==> config.mk <==
export PLATFORM = asap7
export DESIGN_NAME = reg_wb_arbiter
export DESIGN_NICKNAME = d
export VERILOG_FILES = /design/src/rtl/reg_wb_arbiter.sv
export SDC_FILE = /design/constraint.sdc
export NUM_CORES = 1
export LEC_CHECK = 0
export BUFFER_PORTS_ARGS = -buffer_cell BUFx4_ASAP7_75t_R
export CORE_AREA = 1 1 11.6 11.8
export CORNER = BC
export DETAILED_ROUTE_END_ITERATION = 10
export DIE_AREA = 0 0 12.6 12.8
export PLACE_DENSITY = 0.91
export SYNTH_ARGS = -nofsm -noshare
export SYNTH_HDL_FRONTEND = slang
export SYNTH_SLANG_ARGS = --single-unit
==> constraint.sdc <==
# times in ps, capacitances in fF
create_clock -name iClk -period 635 [get_ports iClk]
set_input_delay 127 -clock iClk [delete_from_list [all_inputs] [get_ports iClk]]
set_output_delay 127 -clock iClk [all_outputs]
set_load 2 [all_outputs]
==> src/rtl/reg_wb_arbiter.sv <==
// reg_wb_arbiter: round-robin arbiter for the register-file write port, one registered writeback stage; define REG_WB_FWD_EN for the forwarding probe
module reg_wb_arbiter #(
  parameter int NREQ  = 3,
  parameter int CNT_W = 16
) (
  input  logic                iClk,
  input  logic                iRst_n,
  input  logic                iStall,
  input  logic [NREQ-1:0]     iReqValid,
  input  logic [5*NREQ-1:0]   iReqAddr,
  input  logic [32*NREQ-1:0]  iReqData,
  output logic [NREQ-1:0]     oReqReady,
  output logic                oWbEna,
  output logic [4:0]          oWbAddr,
  output logic [31:0]         oWbData,
  output logic [CNT_W-1:0]    oWbCount,
  input  logic [4:0]          iRdAddr,
  output logic                oFwdHit,
  output logic [31:0]         oFwdData
);
  localparam int PW = $clog2(NREQ);
  logic [PW-1:0] ptr;
  logic [PW-1:0] nextPtr;
  logic [PW-1:0] idx;
  logic          grantAny;
  logic [4:0]    winAddr;
  logic [31:0]   winData;
  // pick the first valid requester scanning upward from the round-robin pointer
  always_comb begin
    oReqReady = '0;
    grantAny  = 1'b0;
    winAddr   = '0;
    winData   = '0;
    nextPtr   = ptr;
    idx       = '0;
    for (int k = 0; k < NREQ; k++) begin
      idx = (int'(ptr) + k >= NREQ) ? PW'(int'(ptr) + k - NREQ) : PW'(int'(ptr) + k);
      if (!grantAny && iReqValid[idx] && !iStall && iRst_n) begin
        grantAny       = 1'b1;
        oReqReady[idx] = 1'b1;
        winAddr        = iReqAddr[5*idx +: 5];
        winData        = iReqData[32*idx +: 32];
        nextPtr        = (idx == PW'(NREQ - 1)) ? '0 : idx + 1'b1;
      end
    end
  end
  // register the winner; writes to $zero complete but never raise the enable
  always_ff @(posedge iClk or negedge iRst_n) begin
    if (!iRst_n) begin
      ptr      <= '0;
      oWbEna   <= 1'b0;
      oWbAddr  <= '0;
      oWbData  <= '0;
      oWbCount <= '0;
    end else begin
      oWbEna <= grantAny && (winAddr != 5'd0);
      if (grantAny) begin
        ptr     <= nextPtr;
        oWbAddr <= winAddr;
        oWbData <= winData;
      end
      if (oWbEna) oWbCount <= oWbCount + 1'b1;
    end
  end
`ifdef REG_WB_FWD_EN
  assign oFwdHit  = oWbEna && (oWbAddr == iRdAddr) && (iRdAddr != 5'd0);
  assign oFwdData = oFwdHit ? oWbData : 32'd0;
`else
  logic unusedRdAddr;
  assign unusedRdAddr = ^iRdAddr;
  assign oFwdHit      = 1'b0;
  assign oFwdData     = 32'd0;
`endif
endmodule

==> impl_metrics.json, run 1 <==
{
  "r2r-start": "ptr[0]",
  "synthTopCellsByArea": "DFFASRHQNx1 37%, AO222x2 8.5%, BUFx2 7.2%, OA21x2 5.5%, AO21x1 5.2%",
  "worstSetupEndpointType": "primary output",
  "fin_nets": 767,
  "finalSetupTns_ps": 0,
  "clock_path_buffers": 2,
  "place_area_sq_um": 77.1,
  "hpwl_um": 1240,
  "holdPathEnd": "oWbCount[15]",
  "report.final.slew_viol_count": 0,
  "cts_tree": "done",
  "drtIter0Drc": 166,
  "cts.sinks": 56,
  "fill_cells": 589,
  "required_ps": 508,
  "p_per_area_mw_per_mm2": 9820,
  "hold_path.startpoint": "oWbCount[15]",
  "clock.fmax_mhz": 1990,
  "grt_pass1_wl_um": 2420,
  "synth_largest_area_cell": "DFFASRHQNx1",
  "vdd_drop_max_uv": 4390,
  "critPathLaunchType": "primary input",
  "status": "completed",
  "rrSetupSlack_ps": 286,
  "start_util_pct": 51.8,
  "rows": 39,
  "avgViaCountPerCell": 6.99,
  "port_buffers": 173,
  "cts_buffers": 5,
  "n_antenna_cell": 0,
  "fin_crit_sh_pct": 78.9,
  "grt_max_degree": 63,
  "ant_nets": 0,
  "pin_count": 212,
  "ctsHoldBuffers": 0,
  "r2r_cells": 6,
  "hold_depth": 2,
  "period_needed_ps": 501,
  "avgSynthCellArea_sq_um": 0.132,
  "num_vias": 5059,
  "core_area_sq_um": 111,
  "drc_errors": 0,
  "die_h_um": 12.8,
  "yosysWarnings": 1,
  "post-cts-setup-buffers": 0,
  "ys_ff_latch": 56,
  "totalWireLength_um": 1560,
  "mappedNetlistArea_sq_um": 57.4,
  "globalRouteTotalUtil_pct": 11.5,
  "grt_pass1_vias": 4938,
  "syn_inst": 434,
  "rsz0062_at_grt": "false",
  "cts_root_buf": "BUFx2",
  "cap_violations": 0,
  "die_w_um": 12.6,
  "finalSetupViolCount": 0,
  "final_area_sq_um": 77.8,
  "cts_resized": 0,
  "wire_per_inst_um": 2.15,
  "gp_congestion": 0.542,
  "grt_overflow": 0,
  "drive_gt1_share_pct": 50.2,
  "clk_latency_ps": 45,
  "power_leakage_uw": 0.0419,
  "netlist.area_leader.share_pct": 37.0,
  "finalCoreUtilization_pct": 70.1,
  "dieArea_sq_um": 161,
  "synth_cell_types": 36,
  "syn_to_final_growth_pct": 35.5,
  "worstMarginPinSlew_ps": 177,
  "final_hold_viol_count": 0,
  "clk_pin_slew_ps": 38,
  "arrival_ps": 374,
  "worst-path-max-fanout": 62,
  "drtPass1Iterations": 4,
  "rr_endpoint": "oWbEna",
  "path_class": "in2out",
  "hp-class": "reg2reg",
  "fin_skew_ps": 5.99,
  "cts_htree_levels": 2,
  "synth-seq-area-share_pct": 37.0,
  "slew_headroom_pct": 44.8
}
-- registers in the layout, summed over array words and instances (netlist names) --
signal	flops
oWbAddr	5
oWbCount	16
oWbData	32
oWbEna	1
ptr	2
-- metrics by stage --
stage               power [uW]  instances  hold WS, ps  worst slack (ps)
floorplan                  572        521         45.2               255
global placement           693        716         41.7               163
detailed placement         701        716         42.3               160
CTS                        763        724         42.4               147
global route               790        724         43.3               124
finish                     764        724         42.2               134
-- kinds of logic (layout without fill, tap and decap cells) --
kind of cell	count (synthesis)	count (layout)	synth area share, %
other	2	89	0.152
flip-flops	56	56	37.0
AO/OA/AOI/OAI	141	141	31.1
buffers and inverters	122	247	12.2
XOR/XNOR	12	12	3.40
AND/OR/NAND/NOR	101	101	16.1
-- synthesized netlist by cell type (all sizes together) --
cell       number
NAND2          13
AND5            1
OR4             1
TIEHI           1
AO22            4
BUF            57
AO32            3
AO222          28
AND2           20
OA21           31
XOR2            1
INV            65
OR3             7
NOR2            6
AND3           11
OA211           9
AO211           2
OA22            5
OAI22           1
AOI21           1
OR5             5
AOI211          5
AO221          12
OR2            30
AND4            7
XNOR2          11
OA31            1
OAI21           5
AO21           34
DFFASRHQN      56
TIELO           1
-- final cells by class --
type	instances	area (sq um)	share of cell area (%)
well taps	78	2.27	2.92
tie cells	89	3.89	5.01
repair buffers	174	17.7	22.8
clock inverters	2	0.175	0.225
multi-input cells	254	29.1	37.4
inverters	65	2.86	3.67
flip-flops and latches	56	21.2	27.3
clock buffers	6	0.539	0.694
-- worst max-delay path by stage --
stage	from	end	depth (start not counted)
after floorplan	iReqValid[2]	oReqReady[0]	6
after global placement	iRst_n	oReqReady[0]	5
after detailed placement	iRst_n	oReqReady[0]	5
after CTS	ptr[1]	oReqReady[0]	5
after global routing	ptr[1]	oReqReady[0]	5
final	iRst_n	oReqReady[0]	5
-- critical path: stages --
cell and delay, ps:
BUFx4 31, NAND2x1 72, AO21x1 22, AO21x1 43, BUFx4 34
-- per-layer routing --
layer	wire length, um	share of wire [%]	track usage [%]
M2	465	30	24.3
M3	758	49	23.5
M4	214	14	3.74
M5	117	7.5	4.79
M6	0	0	0
M7	0	0	0
-- power by group --
group	internal [uW]	leakage (uW)	total, uW	switching, uW
clock network	20.3	0.000500	63.6	43.3
registers	183	0.00646	225	41.7
logic	271	0.0349	476	205
-- cells in the final DEF, fill, tap and decap left out, types with 5 or more instances in the layout --
cell,synthesis,routed
TIEHIx1,1,56
NOR2x1,6,6
BUFx2,57,5
AO221x1,12,12
OAI21x1,5,5
AND2x2,20,20
OR5x1,5,5
OA22x2,5,5
OA211x2,9,9
AND4x1,7,7
NAND2x1,13,13
AOI211x1,5,5
AO21x1,34,34
DFFASRHQNx1,56,56
AO222x2,28,28
XNOR2x2,9,9
AND3x1,11,11
INVx1,64,64
TIELOx1,1,33
OR2x2,29,29
OA21x2,31,31
BUFx4,0,173
(Power assumes the default switching activity.)
==> run 2, diff against run 1 <==
Settings changed: ABC_AREA from default to 1, CORE_AREA 1 1 11.6 11.8 to 1 1 14.7 14.9, DIE_AREA 0 0 12.6 12.8 to 0 0 15.7 15.9, PLACE_DENSITY 0.91 to 0.84.
Clock period 635 ps to 460 ps, I/O delays scaled along.
==> run 2 against run 1 <==
Effect of this change:
- clock skew shrank 0.87 ps
- wire length grew 30%
- power grew 110%
- utilization shrank 12 points
- die area grew 55%
- via count grew 45%
- count of clock-buffer cells in the layout shrank 1
- setup slack lost 110 ps
- cell count grew 46%
- combinational power grew to 2.5 times the previous value
==> impl_metrics.json, run 2 <==
{
  "status": "completed",
  "wire_per_inst_um": 1.91,
  "avgViaCountPerCell": 6.95,
  "clk_pin_slew_ps": 27,
  "worstSetupEndpointType": "primary output",
  "rsz0062_at_grt": "false",
  "required_ps": 368,
  "netlist.area_leader.share_pct": 23.7,
  "grt_pass1_wl_um": 3200,
  "pin_count": 212,
  "cts_buffers": 5,
  "grt_pass1_vias": 6843,
  "hold_slack_ps": 39.0,
  "vdd_drop_max_uv": 5010,
  "core_area_sq_um": 188,
  "hpwl_um": 1540,
  "final_hold_viol_count": 0,
  "worstMarginPinSlew_ps": 292,
  "grt_max_degree": 127,
  "worst-path-max-fanout": 26,
  "totalWireLength_um": 2020,
  "register_area_sq_um": 21.2,
  "fin_nets": 1075,
  "synthTopCellsByArea": "DFFASRHQNx1 24%, NAND2x1 17%, AO21x1 10%, AO22x1 9.5%, AOI221x1 7.7%",
  "cts_root_buf": "BUFx4",
  "drtIter0Drc": 82,
  "fill_cells": 1087,
  "avgSynthCellArea_sq_um": 0.118,
  "cap_violations": 0,
  "n_antenna_cell": 0,
  "wl_m3_um": 938,
  "clk_latency_ps": 48,
  "synth-seq-area-share_pct": 23.7,
  "largest_reg_flops": 32,
  "wl_m4_um": 219,
  "critPathLaunchType": "flip-flop",
  "ctsHoldBuffers": 0,
  "dieArea_sq_um": 250,
  "synth_cell_types": 30,
  "yosysMostFrequentCell": "NAND2x1",
  "drc_errors": 0,
  "layout_commonest_cell": "NAND2x1",
  "rows": 51,
  "die_h_um": 15.9,
  "drive_gt1_share_pct": 23.8,
  "ys_ff_latch": 56,
  "fin_crit_sh_pct": 94.8,
  "report.final.slew_viol_count": 0,
  "synthFlopType": "DFFASRHQNx1",
  "num_vias": 7342,
  "finalSetupViolCount": 0,
  "clock_path_buffers": 2,
  "final_cell_mix": "179 x NAND2x1, 178 x BUFx4, 107 x AO21x1",
  "period_needed_ps": 436,
  "power_leakage_uw": 0.0563,
  "cts_htree_levels": 2,
  "hp-class": "reg2reg",
  "finalSetupTns_ps": 0,
  "fin_skew_ps": 5.11,
  "p_per_area_mw_per_mm2": 14600,
  "cts.sinks": 56,
  "die_w_um": 15.7,
  "synth_largest_area_cell": "DFFASRHQNx1",
  "top_register": "oWbData",
  "yosysWarnings": 1,
  "gp_congestion": 0.546,
  "arrival_ps": 344,
  "grt_overflow": 0,
  "async_flop_share_pct": 100,
  "path_class": "reg2out",
  "start_util_pct": 47.7,
  "slew_headroom_pct": 8.81,
  "syn_to_final_growth_pct": 22.2,
  "globalRouteTotalUtil_pct": 9.75,
  "multi_input_area_sq_um": 58.0,
  "syn_inst": 761,
  "cts_tree": "done",
  "top_regs": "oWbData: 32 flops, oWbCount: 16 flops, oWbAddr: 5 flops",
  "drtPass1Iterations": 3,
  "post-cts-setup-buffers": 0,
  "mappedNetlistArea_sq_um": 89.7,
  "drt-m2-wl_um": 703,
  "ant_nets": 0,
  "clock.fmax_mhz": 2290,
  "cts_resized": 0,
  "synthTopCellsByCount": "179 x NAND2x1, 107 x AO21x1, 75 x BUFx2, 74 x INVx1, 65 x AO22x1",
  "port_buffers": 173
}
[run 2: cell count changes after synthesis, sizes merged, moves of 15 or more]
cell / change
AO21: +73
AO22: +61
AO222: -28
AOI21: +44
AOI221: +34
BUF: +30
INV: +15
NAND2: +168
NOR2: +33
OA21: -27
OR2: -30
[run 2: routing by layer]
| metal | GRT usage, % | up-vias | part of all wire (%) |
|---|---|---|---|
| M1 | - | 2854 | - |
| M2 | 20.7 | 3873 | 35 |
| M3 | 19.0 | 475 | 46 |
| M4 | 3.82 | 140 | 11 |
| M5 | 4.32 | 0 | 7.8 |
| M6 | 0 | 0 | 0 |
| M7 | 0 | - | 0 |
[run 2: per-stage QoR]
| stage | cell area, sq um | cells | setup slack [ps] | utilization, % | total power [uW] |
|---|---|---|---|---|---|
| after global placement | 109 | 1048 | 78.5 | 57.7 | 1480 |
| after global routing | 110 | 1056 | 10.2 | 58.3 | 1660 |
| final | 110 | 1056 | 23.7 | 58.3 | 1600 |
| after detailed placement | 109 | 1048 | 77.3 | 57.7 | 1490 |
| after floorplan | 93.5 | 848 | 139 | - | 1280 |
| after CTS | 110 | 1056 | 21.8 | 58.3 | 1590 |
[run 2: power by group]
part | total, uW | leakage (uW) | switching, uW | internal [uW]
logic | 1190 | 0.0495 | 663 | 531
clock network | 101 | 0.000638 | 68.6 | 32.5
registers | 304 | 0.00616 | 44.2 | 260
total | 1600 | 0.0563 | 776 | 823
[run 2: cell families after synthesis]
logic type | synth area share [%]
AND/OR/NAND/NOR | 24.7
buffers and inverters | 11.6
XOR/XNOR | 1.97
flip-flops | 23.7
AO/OA/AOI/OAI | 37.9
other | 0.0976
[run 2: cell type report]
cell class / instances / share of cell area [%]
multi-input cells: 536 / 52.9
flip-flops and latches: 56 / 19.4
repair buffers: 185 / 17.2
tie cells: 89 / 3.55
inverters: 80 / 3.31
well taps: 102 / 2.71
clock inverters: 3 / 0.479
clock buffers: 5 / 0.466
[run 2: path summary, 6_finish.rpt]
path                       startpoint            to  slack [ps]  cells past startpoint
setup / recovery               ptr[0]  oReqReady[2]          24                      9
hold / removal             oWbAddr[0]    oWbAddr[0]          39                      1
setup reg to reg               ptr[0]    oWbData[5]          86                      7
hold reg to reg            oWbAddr[0]    oWbAddr[0]          39                      1
max in group asynchronous      iRst_n   oWbData[29]         334                      2
min in group asynchronous      iRst_n   oWbData[28]          45                      1
[run 2: worst max-delay path, stage by stage (launching register included)]
cell and delay (ps):
DFFASRHQNx1 80, INVx2 27, NAND2x1 19, BUFx6f 28
OAI22x1 16, OAI21x1 28, NOR2x2 19, BUFx3 28
AO21x1 22, BUFx4 20
==> run 3, diff against run 2 <==
Clock period 460 ps to 375 ps, I/O delays scaled along.
==> run 3 against run 2 <==
Effect of this change:
- clock skew is 0.39 ps lower
- setup slack got worse by 13 ps
- wire length increased by 1.5%
- clock power up 23%
==> impl_metrics.json, run 3 (synthesis gave the netlist of run 2 again) <==
{
  "wire_per_inst_um": 1.92,
  "slowest_stage": "DFFASRHQNx1",
  "gp_congestion": 0.555,
  "ant_nets": 0,
  "power_leakage_uw": 0.0574,
  "cpLargestDelayFamily": "flip-flops",
  "slew_headroom_pct": 52.0,
  "clock.fmax_mhz": 2740,
  "fin_crit_sh_pct": 97.2,
  "top_regs": "oWbData: 32 flops, oWbCount: 16 flops, oWbAddr: 5 flops",
  "finalSetupViolCount": 0,
  "worst_slack_ps": 10.4,
  "grt_pass1_wl_um": 3240,
  "rows": 51,
  "totalWireLength_um": 2050,
  "grt_pass1_vias": 6883,
  "dieArea_sq_um": 250,
  "finalSetupTns_ps": 0,
  "layout_commonest_cell": "BUFx4",
  "grt_max_degree": 76,
  "drc_errors": 0,
  "syn_to_final_growth_pct": 23.5,
  "worst-path-max-fanout": 11,
  "grt_overflow": 0,
  "avgViaCountPerCell": 7.01,
  "drive_gt1_share_pct": 24.8,
  "crit_chain": "XOR2x2 -> NOR2x2 -> OAI21x1 -> NAND2x2 -> NOR2x2 -> BUFx3 -> AO21x1 -> BUFx4",
  "n_antenna_cell": 0,
  "drtIter0Drc": 176,
  "dp_slack_ps": 46.8,
  "port_buffers": 173,
  "rrSetupSlack_ps": 65,
  "cts_tree": "done",
  "top_register": "oWbData",
  "num_vias": 7473,
  "report.final.slew_viol_count": 0,
  "worstPathBufferInverterCount": 2,
  "arrival_ps": 290,
  "p_per_area_mw_per_mm2": 17800,
  "die_h_um": 15.9,
  "core_area_sq_um": 188,
  "cpPeakStageDelay_ps": 64,
  "worstSetupEndpointType": "primary output",
  "cts_buffers": 5,
  "cts_root_buf": "BUFx4",
  "hp-class": "reg2reg",
  "hold_slack_ps": 38.6,
  "clk_latency_ps": 48,
  "cap_violations": 0,
  "path_class": "reg2out",
  "final_cell_mix": "178 x BUFx4, 177 x NAND2x1, 107 x AO21x1",
  "die_w_um": 15.7,
  "cts_htree_levels": 2,
  "ctsHoldBuffers": 0,
  "start_util_pct": 47.7,
  "period_needed_ps": 365,
  "cts.sinks": 56,
  "clk_pin_slew_ps": 26,
  "finalCoreUtilization_pct": 58.9,
  "required_ps": 300,
  "drtPass1Iterations": 4,
  "vdd_drop_max_uv": 5960,
  "power_uw": 1980,
  "largest_reg_flops": 32,
  "final_hold_viol_count": 0,
  "hpwl_um": 1550,
  "fin_nets": 1085,
  "globalRouteTotalUtil_pct": 9.86,
  "status": "completed",
  "fin_skew_ps": 4.72,
  "clock_path_buffers": 2,
  "critPathLaunchType": "flip-flop",
  "worstMarginPinSlew_ps": 154,
  "pin_count": 212,
  "crit_top_cell": "NOR2x2"
}
-- run 3: cell count changes in the layout (fill, tap and decap cells not counted) --
cell,before,now
NAND2x1,179,177
BUFx3,10,18
NAND2x2,2,4
BUFx6f,2,4
-- run 3: per-stage QoR --
step	area (sq um)	instances
2_1_floorplan	93.5	848
3_3_place_gp	109	1052
3_5_place_dp	109	1052
4_1_cts	110	1062
5_1_grt	111	1066
6_report	111	1066
-- run 3: timing repair --
item | in CTS | in global routing
setup buffers | 2 | 4
cloned | 0 | 0
gates resized for setup | 0 | 2
hold endpoints to repair | 0 | 0
pin swaps | 1 | 0
endpoints found under the setup margin | 3 | 3
-- run 3: power breakdown --
| part | switching, uW | internal (uW) | leakage, uW |
|---|---|---|---|
| Sequential | 45.3 | 319 | 0.00616 |
| Combinational | 833 | 654 | 0.0506 |
| Clock | 84.5 | 39.9 | 0.000638 |
| Total | 963 | 1010 | 0.0574 |
-- run 3: path summary, 6_finish.rpt --
| path | start | end | depth (start not counted) |
|---|---|---|---|
| worst max-delay path | ptr[0] | oReqReady[2] | 8 |
| min in group asynchronous | iRst_n | oWbData[28] | 2 |
| worst max register to register | ptr[0] | oWbEna | 10 |
| worst min register to register | oWbData[23] | oWbData[23] | 1 |
| max in group asynchronous | iRst_n | oWbAddr[4] | 2 |
| worst min-delay path | oWbData[23] | oWbData[23] | 1 |
-- run 3: metal layers --
| metal | vias up | routed length [um] | GRT usage [%] |
|---|---|---|---|
| M7 | - | 0 | 0 |
| M6 | 0 | 0 | 0 |
| M5 | 0 | 127 | 3.47 |
| M4 | 127 | 236 | 3.98 |
| M3 | 477 | 986 | 20.0 |
| M2 | 3995 | 699 | 20.6 |
| M1 | 2874 | - | - |
-- run 3: area by class of cell --
class	count	area, sq um
Fill cell	1022	77.4
Multi-Input combinational cell	536	58.1
Sequential cell	56	21.2
Timing Repair Buffer	195	19.8
Tie cell	89	3.89
Inverter	80	3.63
Tap cell	102	2.97
Clock inverter	3	0.525
Clock buffer	5	0.510
-- run 3: worst register-to-register path, stage delays in order (launching register included) --
cell and delay [ps]:
DFFASRHQNx1 65, INVx2 22, BUFx3 19, NOR2x2 36, BUFx6f 54, AO22x1 52, AO21x1 18, AOI21x1 11
OAI21x1 14, NOR2x1 11, NAND2x1 7
